--- config.mk ---
export PLATFORM = asap7
export DESIGN_NAME = vga_board_renderer
export DESIGN_NICKNAME = d
export VERILOG_FILES = /design/src/rtl/vga_board_renderer.sv
export SDC_FILE = /design/constraint.sdc
export NUM_CORES = 1
export LEC_CHECK = 0
export BUFFER_PORTS_ARGS = -buffer_cell BUFx2_ASAP7_75t_R
export CAP_MARGIN = 20
export CELL_PAD_IN_SITES_DETAIL_PLACEMENT = 1
export CELL_PAD_IN_SITES_GLOBAL_PLACEMENT = 2
export CORE_UTILIZATION = 37
export CORNER = BC
export CTS_CLUSTER_SIZE = 25
export DETAILED_ROUTE_END_ITERATION = 16
export HOLD_SLACK_MARGIN = 12.0
export PLACE_DENSITY = 0.79
export SYNTH_ARGS = -nofsm -noshare
export SYNTH_HDL_FRONTEND = slang
export SYNTH_SLANG_ARGS = --single-unit
--- constraint.sdc ---
# times in ps, capacitances in fF
create_clock -name clk -period 380 [get_ports clk]
set_input_delay 38 -clock clk [delete_from_list [all_inputs] [get_ports clk]]
set_output_delay 38 -clock clk [all_outputs]
set_load 5 [all_outputs]
--- src/rtl/vga_board_renderer.sv ---
// 640x480@60 VGA renderer for the player and PC 5x5 boards, with a two-stage colour pipeline.
// Optional macro HIDE_PC_SHIPS_EN draws PC ship cells (codes 1-5) as water.
module vga_board_renderer #(
  parameter int H_ORIGIN_PLAYER = 0,
  parameter int H_ORIGIN_PC     = 320,
  parameter int V_ORIGIN        = 80
) (
  input  logic                 clk,
  input  logic                 rst,
  input  logic [4:0][4:0][3:0] matriz_player_final,
  input  logic [4:0][4:0][3:0] matriz_pc_final,
  output logic                 vga_clk,
  output logic                 hsync,
  output logic                 vsync,
  output logic                 blank_n,
  output logic                 sync_n,
  output logic [7:0]           red,
  output logic [7:0]           green,
  output logic [7:0]           blue,
  output logic                 frame_start
);

  localparam logic [9:0] H_LAST     = 10'd799;
  localparam logic [9:0] V_LAST     = 10'd524;
  localparam logic [9:0] H_VISIBLE  = 10'd640;
  localparam logic [9:0] V_VISIBLE  = 10'd480;
  localparam logic [9:0] HS_FIRST   = 10'd656;
  localparam logic [9:0] HS_LAST    = 10'd751;
  localparam logic [9:0] VS_FIRST   = 10'd490;
  localparam logic [9:0] VS_LAST    = 10'd491;
  localparam logic [9:0] BOARD_SPAN = 10'd320;
  localparam logic [9:0] ORG_PLAYER = 10'(H_ORIGIN_PLAYER);
  localparam logic [9:0] ORG_PC     = 10'(H_ORIGIN_PC);
  localparam logic [9:0] ORG_V      = 10'(V_ORIGIN);

  localparam logic [23:0] RGB_BLACK  = 24'h000000;
  localparam logic [23:0] RGB_WATER  = 24'h0000FF;
  localparam logic [23:0] RGB_SHIP   = 24'h808080;
  localparam logic [23:0] RGB_MISS   = 24'hFFFFFF;
  localparam logic [23:0] RGB_HIT    = 24'hFF0000;
  localparam logic [23:0] RGB_SUNK   = 24'h800000;
  localparam logic [23:0] RGB_CURSOR = 24'hFFFF00;
  localparam logic [23:0] RGB_ERROR  = 24'hFF00FF;

  logic                 tick_q;
  logic                 tick;
  logic [9:0]           hCnt_q, hCnt_d;
  logic [9:0]           vCnt_q, vCnt_d;
  logic                 frameEnd;
  logic                 frameStart_q;
  logic [4:0][4:0][3:0] shPlayer_q;
  logic [4:0][4:0][3:0] shPc_q;

  logic [9:0] lxPlayer, lxPc, ly;
  logic [8:0] lx;
  logic       inRows;
  logic       s1Vis_d, s1Player_d, s1Pc_d, s1Grid_d, s1Hs_d, s1Vs_d;
  logic [2:0] s1Row_d, s1Col_d;
  logic       s1Vis_q, s1Player_q, s1Pc_q, s1Grid_q, s1Hs_q, s1Vs_q;
  logic [2:0] s1Row_q, s1Col_q;

  logic [3:0]  cellCode;
  logic        hiddenShip;
  logic [23:0] rgb_d, rgb_q;
  logic        hsync_q, vsync_q, blank_q;

  assign tick     = ~tick_q;
  assign frameEnd = (hCnt_q == H_LAST) && (vCnt_q == V_LAST);
  assign hCnt_d   = (hCnt_q == H_LAST) ? 10'd0 : hCnt_q + 10'd1;
  assign vCnt_d   = (hCnt_q != H_LAST) ? vCnt_q :
                    (vCnt_q == V_LAST) ? 10'd0 : vCnt_q + 10'd1;

  // Shadows reload only at the last pixel of the frame so a frame never mixes two boards.
  always_ff @(posedge clk) begin
    if (rst) begin
      tick_q       <= 1'b0;
      hCnt_q       <= '0;
      vCnt_q       <= '0;
      frameStart_q <= 1'b0;
      shPlayer_q   <= '0;
      shPc_q       <= '0;
    end else begin
      tick_q       <= ~tick_q;
      frameStart_q <= tick && frameEnd;
      if (tick) begin
        hCnt_q <= hCnt_d;
        vCnt_q <= vCnt_d;
        if (frameEnd) begin
          shPlayer_q <= matriz_player_final;
          shPc_q     <= matriz_pc_final;
        end
      end
    end
  end

  // Unsigned wrap-around makes a single "< 320" test cover both edges of each board.
  always_comb begin
    lxPlayer   = hCnt_q - ORG_PLAYER;
    lxPc       = hCnt_q - ORG_PC;
    ly         = vCnt_q - ORG_V;
    inRows     = ly < BOARD_SPAN;
    s1Player_d = inRows && (lxPlayer < BOARD_SPAN);
    s1Pc_d     = inRows && !s1Player_d && (lxPc < BOARD_SPAN);
    lx         = s1Player_d ? lxPlayer[8:0] : lxPc[8:0];
    s1Grid_d   = (lx[5:0] == 6'd0) || (lx[5:0] == 6'd63) ||
                 (ly[5:0] == 6'd0) || (ly[5:0] == 6'd63);
    s1Col_d    = (s1Player_d || s1Pc_d) ? lx[8:6] : 3'd0;
    s1Row_d    = (s1Player_d || s1Pc_d) ? ly[8:6] : 3'd0;
    s1Vis_d    = (hCnt_q < H_VISIBLE) && (vCnt_q < V_VISIBLE);
    s1Hs_d     = !((hCnt_q >= HS_FIRST) && (hCnt_q <= HS_LAST));
    s1Vs_d     = !((vCnt_q >= VS_FIRST) && (vCnt_q <= VS_LAST));
  end

  always_comb begin
    cellCode   = s1Pc_q ? shPc_q[s1Row_q][s1Col_q] : shPlayer_q[s1Row_q][s1Col_q];
    hiddenShip = 1'b0;
`ifdef HIDE_PC_SHIPS_EN
    hiddenShip = s1Pc_q;
`endif
    rgb_d = RGB_BLACK;
    if (s1Vis_q && (s1Player_q || s1Pc_q) && !s1Grid_q) begin
      case (cellCode)
        4'd0:                         rgb_d = RGB_WATER;
        4'd1, 4'd2, 4'd3, 4'd4, 4'd5: rgb_d = hiddenShip ? RGB_WATER : RGB_SHIP;
        4'd6:                         rgb_d = RGB_MISS;
        4'd7:                         rgb_d = RGB_HIT;
        4'd8:                         rgb_d = RGB_SUNK;
        4'd9:                         rgb_d = RGB_CURSOR;
        default:                      rgb_d = RGB_ERROR;
      endcase
    end
  end

  // Sync levels idle high through reset so the DAC never sees a spurious sync pulse.
  always_ff @(posedge clk) begin
    if (rst) begin
      s1Vis_q    <= 1'b0;
      s1Player_q <= 1'b0;
      s1Pc_q     <= 1'b0;
      s1Grid_q   <= 1'b0;
      s1Row_q    <= '0;
      s1Col_q    <= '0;
      s1Hs_q     <= 1'b1;
      s1Vs_q     <= 1'b1;
      rgb_q      <= '0;
      hsync_q    <= 1'b1;
      vsync_q    <= 1'b1;
      blank_q    <= 1'b0;
    end else if (tick) begin
      s1Vis_q    <= s1Vis_d;
      s1Player_q <= s1Player_d;
      s1Pc_q     <= s1Pc_d;
      s1Grid_q   <= s1Grid_d;
      s1Row_q    <= s1Row_d;
      s1Col_q    <= s1Col_d;
      s1Hs_q     <= s1Hs_d;
      s1Vs_q     <= s1Vs_d;
      rgb_q      <= rgb_d;
      hsync_q    <= s1Hs_q;
      vsync_q    <= s1Vs_q;
      blank_q    <= s1Vis_q;
    end
  end

  assign vga_clk     = tick_q;
  assign frame_start = frameStart_q;
  assign hsync       = hsync_q;
  assign vsync       = vsync_q;
  assign blank_n     = blank_q;
  assign sync_n      = 1'b0;
  assign red         = rgb_q[23:16];
  assign green       = rgb_q[15:8];
  assign blue        = rgb_q[7:0];

endmodule

==> impl_metrics.json, run 1 <==
{
  "outcome": "finished clean",
  "m2_usage_pct": 24.6,
  "dieArea_um2": 561,
  "post-synth-top-count-cell": "NAND2x1",
  "synthesis.area_um2": 174,
  "fmax_mhz": 2970,
  "cts_num_sinks": 243,
  "maxCapViolCount": 0,
  "overflow": 0,
  "area_growth_pct": 28.4,
  "busiest_layer": "M2",
  "wl_per_cell_um": 2.51,
  "final_cell_area_um2": 224,
  "m3_usage_pct": 21.0,
  "clockBufferDepth": 3,
  "leakage_nw": 148,
  "tns_ps": 0,
  "endpoint_kind": "flop",
  "cp_max_fo": 70,
  "synthArstFlopShare_pct": 0,
  "final_cells": 2041,
  "seqCellArea_um2": 70.9,
  "finalSetupViolations": 0,
  "vias": 14600,
  "drt_pass1_iterations": 4,
  "gr-usage-m4_pct": 2.25,
  "insertion_delay_ps": 66,
  "rsz0062_at_grt": "false",
  "gp_congestion": 0.560,
  "power.total_w": 0.00196,
  "relSlewSlack_pct": 35.4,
  "htree_levels": 1,
  "synth_area_leaders": "DFFHQNx1 41%, OA211x2 18%, NAND2x1 14%",
  "power_density_mw_per_mm2": 8750,
  "syn_nets": 1544,
  "fillerInstances": 3242,
  "die_h_um": 23.7,
  "start_util_pct": 37.2,
  "drt-initial-drc-count": 364,
  "ys_seq_elements": 243,
  "multi_input_area_um2": 89.0,
  "cts_resized": 0,
  "slew_violations": 0,
  "min_path_type": "primary input to flop",
  "dp.cells": 1615,
  "num_rows": 80,
  "synth_cell_types": 39,
  "avgSynthCellArea_um2": 0.130,
  "vias_per_cell": 7.17,
  "cts_tree": "built",
  "dieWidth_um": 23.7,
  "cts_buffers": 15,
  "synth.top_cell.area_share_pct": 40.7,
  "grt_pass1_vias": 13800,
  "coreArea_um2": 468,
  "post_dp_cell_area_um2": 188,
  "grt_max_degree": 91,
  "grt_usage_pct": 10.2,
  "clk_pin_slew_ps": 23,
  "cts_root_buf": "BUFx8",
  "start_kind": "flop",
  "netlist_top_cells_count": "277 x NAND2x1, 266 x OA211x2, 243 x DFFHQNx1, 144 x BUFx2, 82 x INVx1",
  "numPortBuffers": 230,
  "tightest_slew_ps": 207,
  "ys.flop_type": "DFFHQNx1",
  "crit_arrival_ps": 390,
  "yosysWarningCount": 1,
  "fin_crit_sh_pct": 88.6,
  "finalHoldViolCount": 0,
  "n_antenna_cell": 0,
  "crit_required_ps": 433,
  "irDropWorstVdd_uv": 6610,
  "antenna_left": 0,
  "finalWirelength_um": 5130,
  "grt_pass1_wl_um": 7410,
  "drc_errors": 0,
  "yosys.area.top_type": "DFFHQNx1",
  "worstSetupPathType": "flop to flop",
  "layout_min_cycle_time_ps": 337,
  "nets": 2077,
  "skew_ps": 8.38,
  "dp_hpwl_um": 3280,
  "cts_setup_buffers": 0,
  "layout-drive-gt1-share_pct": 56.9,
  "finalHoldWorstSlack_ps": 13.2,
  "num_io_pins": 232,
  "synthCells": 1342,
  "seq_area_frac_synth_pct": 40.7
}
flip-flops by register name (all words and copies together), names as in the netlist, 3 cells and up:
register and cells:
hCnt_q 10, shPc_q 100, rgb_q 6, s1Row_q 3, vCnt_q 10, s1Col_q 3
shPlayer_q 100
critical path: stages, from the launching register on:
cell and delay [ps]:
DFFHQNx1 47, OR4x1 34, OR3x2 31, OR5x1 48, OR3x4 52, BUFx6f 33
NAND2x1 23, OA211x2 23
area by class of cell:
cell class,instances,area share [%]
sequential,243,31.7
clock buffer,20,2.54
multi-input combinational,870,39.8
inverter,84,1.67
tie,1,0.0196
tap,160,2.09
timing repair buffer,660,21.9
clock inverter,3,0.222
stage by stage:
step	util (%)	worst slack, ps
floorplan	-	61.8
global placement	40.2	52.0
CTS	46.6	48.4
finish	47.8	43.2
global route	47.8	32.0
detailed placement	40.2	48.6
cells in the final DEF (no fill, tap or decap), drive strengths merged, types with 3 or more instances in the layout:
master,n
OR2,24
AND4,10
AND2,55
AO21,50
XOR2,5
NAND2,277
NOR2,15
OR3,40
AOI21,13
XNOR2,3
AO221,14
OA21,19
DFFHQN,243
AND3,23
OA211,266
AOI211,6
OAI22,3
OR5,4
INV,86
OR4,12
OAI21,15
BUF,680
cell families after synthesis:
kind of cell    Yosys count  synth area share, %
simple gates            462                 23.7
other cells               1               0.0251
xor+xnor                  8                0.737
compound gates          400                 26.7
buf+inv                 228                 8.16
flops                   243                 40.7
worst paths after layout:
path	cells past startpoint	to	from	slack, ps
setup / recovery	7	shPlayer_q[31]	hCnt_q[0]	43
hold / removal	4	shPc_q[14]	matriz_pc_final[14]	13
setup reg to reg	7	shPlayer_q[31]	hCnt_q[0]	43
hold reg to reg	2	vsync	vsync	45
where the power goes:
part | internal, W | switching, W
Clock | 0.000427 | 0.000358
Sequential | 0.000966 | 0.00000305
Combinational | 0.000124 | 0.0000780
Total | 0.00152 | 0.000439
layer usage:
metal	wire [µm]	vias up	part of all wire, %
M7	0	-	0
M1	-	5721	-
M5	157	0	3.1
M2	2080	8067	40
M3	2540	702	50
M6	0	0	0
M4	354	145	6.9
what timing repair did:
action,4_1_cts,5_1_grt
setup endpoints to repair,0,0
hold endpoints to repair,209,39
hold buffers,328,75
No activity file was read; power rests on OpenSTA's default activity.
==> run 2, diff against run 1 <==
Settings changed: ABC_AREA set to 1.
==> impl_metrics.json, run 2 <==
{
  "r2r-end": "shPc_q[16]",
  "overflow": 0,
  "synthArstFlopShare_pct": 0,
  "min_path_type": "primary input to flop",
  "crit_required_ps": 440,
  "drc_errors": 0,
  "fin_crit_sh_pct": 86.4,
  "insertion_delay_ps": 66,
  "grt_max_degree": 87,
  "grt_pass1_wl_um": 7840,
  "synth.top_cell.area_share_pct": 39.4,
  "tns_ps": 0,
  "coreArea_um2": 481,
  "wl_m3_um": 2870,
  "tightest_slew_ps": 115,
  "yosys.area.top_type": "DFFHQNx1",
  "num_io_pins": 232,
  "r2r_start": "hCnt_q[9]",
  "syn_nets": 1641,
  "final_common_cell": "BUFx2",
  "endpoint_kind": "flop",
  "rsz0062_at_grt": "false",
  "cts_root_buf": "BUFx8",
  "seqCellArea_um2": 70.9,
  "slew_violations": 0,
  "start_util_pct": 37.4,
  "gp_congestion": 0.547,
  "drt_pass1_iterations": 4,
  "cts_tree": "built",
  "irDropWorstVdd_uv": 7260,
  "reg.largest.list": "shPc_q (100), shPlayer_q (100)",
  "num_rows": 81,
  "dieArea_um2": 578,
  "ys.flop_type": "DFFHQNx1",
  "numPortBuffers": 230,
  "n_antenna_cell": 0,
  "synthesis.area_um2": 180,
  "synth_cell_types": 37,
  "yosysWarningCount": 1,
  "grt_usage_pct": 10.6,
  "nets": 2404,
  "mostFrequentLayoutCells": "835 x BUFx2, 278 x INVx1, 241 x DFFHQNx1",
  "leakage_nw": 159,
  "endpoint": "shPc_q[16]",
  "vias_per_cell": 6.56,
  "power_density_mw_per_mm2": 8070,
  "clockBufferDepth": 3,
  "drt-initial-drc-count": 296,
  "netlist_top_cells_count": "278 x INVx1, 243 x DFFHQNx1, 204 x AO22x1, 137 x NAND2x1, 118 x NOR2x1",
  "layout-drive-gt1-share_pct": 43.8,
  "dp_hpwl_um": 3570,
  "cp-startpoint": "hCnt_q[9]",
  "cts_buffers": 15,
  "rrSetupSlack_ps": 52,
  "worstSetupPathType": "flop to flop",
  "skew_ps": 5.92,
  "outcome": "finished clean",
  "crit_arrival_ps": 388,
  "reg2reg_depth": 9,
  "avgSynthCellArea_um2": 0.125,
  "cts_num_sinks": 243,
  "wl_per_cell_um": 2.38,
  "synth_area_leaders": "DFFHQNx1 39%, AO22x1 15%, INVx1 6.8%",
  "htree_levels": 1,
  "grt_pass1_vias": 14200,
  "maxCapViolCount": 0,
  "vias": 15600,
  "antenna_left": 0,
  "synthCells": 1439,
  "cts_resized": 0,
  "wirelength_m2_um": 2260,
  "seq_area_frac_synth_pct": 39.4,
  "post-synth-top-count-cell": "INVx1",
  "clk_pin_slew_ps": 15,
  "cts_setup_buffers": 0,
  "wl_m4_um": 338,
  "area_growth_pct": 36.4,
  "finalWirelength_um": 5650,
  "dieWidth_um": 24.0,
  "finalHoldViolCount": 0,
  "cp_max_fo": 86,
  "multi_input_area_um2": 86.9,
  "fillerInstances": 3513,
  "fmax_mhz": 3050,
  "start_kind": "flop",
  "power.total_w": 0.00198,
  "die_h_um": 24.0,
  "ys_seq_elements": 243,
  "relSlewSlack_pct": 64.2,
  "finalSetupViolations": 0,
  "layout_min_cycle_time_ps": 328
}
run 2: cell types whose count changed after synthesis, sizes merged, moves of 10 or more:
cell   change
AO22     +203
OR3       -38
OR2       -23
INV      +200
AO221     -14
OAI21     +67
NOR2     +107
AOI21     +52
BUF       -32
AND2      -25
NAND2    -135
OA211    -263
OA21      +10
run 2: area by class of cell:
cell class	count	share of cell area (%)
sequential	243	28.9
tap	162	1.93
timing repair buffer	858	25.9
inverter	284	5.13
multi-input combinational	799	35.4
clock buffer	24	2.53
clock inverter	2	0.107
tie	1	0.0178
run 2: how the worst min path moves through the flow:
stage / start / endpoint / slack [ps] / cells past startpoint
after floorplan: matriz_pc_final[0] / shPc_q[0] / 41 / 1
after global placement: s1Grid_q / s1Grid_q / 43 / 1
after detailed placement: s1Grid_q / s1Grid_q / 44 / 1
after CTS: matriz_pc_final[43] / shPc_q[43] / -18 / 2
after global routing: matriz_pc_final[8] / shPc_q[8] / 14 / 5
final: matriz_player_final[31] / shPlayer_q[31] / 18 / 5
run 2: power breakdown:
| part | switching (W) | total (W) | internal (W) | leakage [nW] |
|---|---|---|---|---|
| logic | 0.0000652 | 0.000180 | 0.000115 | 112 |
| registers | 0.00000255 | 0.000969 | 0.000967 | 40.1 |
| clock network | 0.000368 | 0.000829 | 0.000461 | 6.32 |
run 2: routing by layer:
layer,part of all wire [%],up-vias,GRT usage [%]
M1,-,6193,-
M2,40,8537,25.2
M3,51,689,21.9
M4,6.0,142,2.43
M5,3.1,0,2.06
M6,0,0,0
M7,0,-,0
run 2: what timing repair did:
| action | CTS | global route |
|---|---|---|
| setup endpoints to repair | 0 | 0 |
| hold buffers | 357 | 246 |
| hold endpoints to repair | 210 | 91 |
run 2: worst max-delay path, cell delays in order, from the launching register on:
cell and delay (ps):
DFFHQNx1 48, NOR2x1 14, INVx1 15, OR4x1 35
NOR2x2 19, AND5x2 34, NOR2x2 36, BUFx24 39
AO22x1 34, BUFx2 15
run 2: cells by family (layout without fill, tap and decap cells):
kind of cell | count (synthesis) | count (layout) | synth area share, %
compound gates | 448 | 448 | 30.0
buf+inv | 396 | 1168 | 12.2
simple gates | 347 | 347 | 17.9
flops | 243 | 243 | 39.4
xor+xnor | 4 | 4 | 0.357
other cells | 1 | 1 | 0.0243
run 2: metrics by stage:
stage	setup slack, ps	cells	hold WS [ps]	area, µm²	utilization, %
6_report	51.7	2373	17.6	245	51.0
2_1_floorplan	135	1439	40.6	180	-
3_5_place_dp	60.5	1744	43.9	195	40.5
5_1_grt	39.8	2373	14.3	245	51.0
3_3_place_gp	63.9	1744	42.6	195	40.5
4_1_cts	53.9	2127	-17.8	227	47.3
==> run 3, diff against run 2 <==
Settings changed: CAP_MARGIN 20 to 10.
Clock period 380 ps to 329 ps, I/O delays scaled along.
==> impl_metrics.json, run 3 (synthesis gave the netlist of run 2 again) <==
{
  "finalSetupViolations": 0,
  "fillerInstances": 3501,
  "clk_pin_slew_ps": 17,
  "crit_required_ps": 387,
  "endpoint_kind": "flop",
  "relSlewSlack_pct": 60.7,
  "grt_pass1_vias": 14300,
  "num_io_pins": 232,
  "skew_ps": 6.82,
  "grt_usage_pct": 10.7,
  "top_layer": "M5",
  "clockBufferDepth": 3,
  "crit_family": "simple AND/OR/NAND/NOR gates",
  "slew_violations": 0,
  "fin_crit_sh_pct": 97.9,
  "reg2reg_depth": 9,
  "tns_ps": 0,
  "antenna_left": 0,
  "fin_util_pct": 51.2,
  "min_path_type": "primary input to flop",
  "worstSetupPathType": "flop to flop",
  "r2r-end": "shPc_q[23]",
  "drt_pass1_iterations": 4,
  "coreArea_um2": 481,
  "cp_cell_sequence": "NOR2x1 -> INVx1 -> OR4x1 -> NOR2x2 -> AND5x2 -> NOR2x2 -> BUFx24 -> AO22x1 -> BUFx2",
  "crit_arrival_ps": 380,
  "crit_buf_inv": 3,
  "finalWirelength_um": 5650,
  "cts_resized": 0,
  "cpPeakStageDelay_ps": 48,
  "r2r_start": "hCnt_q[9]",
  "reg.largest.list": "shPc_q (100), shPlayer_q (100)",
  "mostFrequentLayoutCells": "835 x BUFx2, 278 x INVx1, 241 x DFFHQNx1",
  "numPortBuffers": 230,
  "tightest_slew_ps": 126,
  "overflow": 0,
  "dieWidth_um": 24.0,
  "fmax_mhz": 3110,
  "timing.critical_path.slowest_stage_cell": "DFFHQNx1",
  "drt-initial-drc-count": 218,
  "n_antenna_cell": 0,
  "cts_root_buf": "BUFx8",
  "grt_pass1_wl_um": 7910,
  "wl_m3_um": 2910,
  "finalHoldViolCount": 0,
  "start_kind": "flop",
  "dp_hpwl_um": 3530,
  "insertion_delay_ps": 65,
  "drc_errors": 0,
  "cts_tree": "built",
  "hold_depth": 5,
  "rrSetupSlack_ps": 7,
  "hp-start": "matriz_pc_final[30]",
  "num_rows": 81,
  "cp_max_fo": 78,
  "cts_num_sinks": 243,
  "area_growth_pct": 36.8,
  "vias": 15600,
  "wl_m4_um": 320,
  "min_to": "shPc_q[30]",
  "wl_per_cell_um": 2.38,
  "leakage_nw": 159,
  "cts_setup_buffers": 0,
  "layout-drive-gt1-share_pct": 43.9,
  "layout_min_cycle_time_ps": 322,
  "irDropWorstVdd_uv": 9550,
  "power.total_w": 0.00224,
  "dieArea_um2": 578,
  "start_util_pct": 37.4,
  "vias_per_cell": 6.58,
  "maxCapViolCount": 0,
  "nets": 2409,
  "gp_congestion": 0.552,
  "wirelength_m2_um": 2250,
  "crit_path_frequent_cell": "NOR2x2",
  "htree_levels": 1,
  "grt_max_degree": 79,
  "final_common_cell": "BUFx2",
  "cts_buffers": 15,
  "outcome": "finished clean",
  "power_density_mw_per_mm2": 9090,
  "die_h_um": 24.0
}
run 3: cell count changes in the layout (fill, tap and decap cells not counted), sizes merged:
cell	before	now
BUF	882	884
CKINVDC	0	2
INV	286	285
run 3: metal layers:
layer  global-route usage, %  up-vias
M1                         -     6201
M2                      24.8     8625
M3                      22.6      661
M4                      2.02      147
M5                      2.24        0
M6                         0        0
M7                         0        -
run 3: worst max path at each step:
stage                             to        from  cells past startpoint  slack, ps
final                     shPc_q[23]   hCnt_q[9]                      9          7
after global routing      shPc_q[23]   hCnt_q[9]                      9         -2
after CTS                  rgb_q[15]  s1Row_q[0]                     13         33
after detailed placement   rgb_q[15]  s1Row_q[0]                     13         36
after global placement     rgb_q[15]  s1Row_q[0]                     13         39
after floorplan            rgb_q[23]  s1Row_q[0]                     12         84
run 3: power breakdown:
part	leakage, nW	switching (W)	total [W]	internal [W]
Sequential	40.1	0.00000299	0.00112	0.00112
Combinational	113	0.0000753	0.000210	0.000134
Clock	5.84	0.000420	0.000908	0.000488
run 3: area by class of cell:
type,count,area [µm²],area share (%)
inverters,284,12.6,5.11
flip-flops and latches,243,70.9,28.8
clock inverters,3,0.758,0.308
well taps,162,4.72,1.92
tie cells,1,0.0437,0.0178
multi-input cells,799,86.9,35.3
clock buffers,21,5.61,2.28
repair buffers,863,64.4,26.2
run 3: worst register-to-register path, delay by kind of cell (launching register included):
kind                   cells  stage delay, ps
AOI/OAI and AO/OA          1              73
DFF                        1              48
and+or+nand+nor            5             130
buffers and inverters      3              67
run 3: through the flow:
step | setup slack, ps | instance area (µm²) | std cells | hold WS [ps]
2_1_floorplan | 84.3 | 180 | 1439 | 35.5
3_3_place_gp | 39.5 | 196 | 1748 | 42.5
3_5_place_dp | 36.4 | 196 | 1748 | 42.7
4_1_cts | 32.9 | 228 | 2129 | -21.4
5_1_grt | -1.76 | 246 | 2376 | 12.5
6_report | 7.00 | 246 | 2376 | 14.9
run 3: timing repair:
| item | in CTS | in global routing |
|---|---|---|
| endpoints found under the hold margin | 210 | 92 |
| endpoints found under the setup margin | 0 | 0 |
| hold buffers | 357 | 247 |
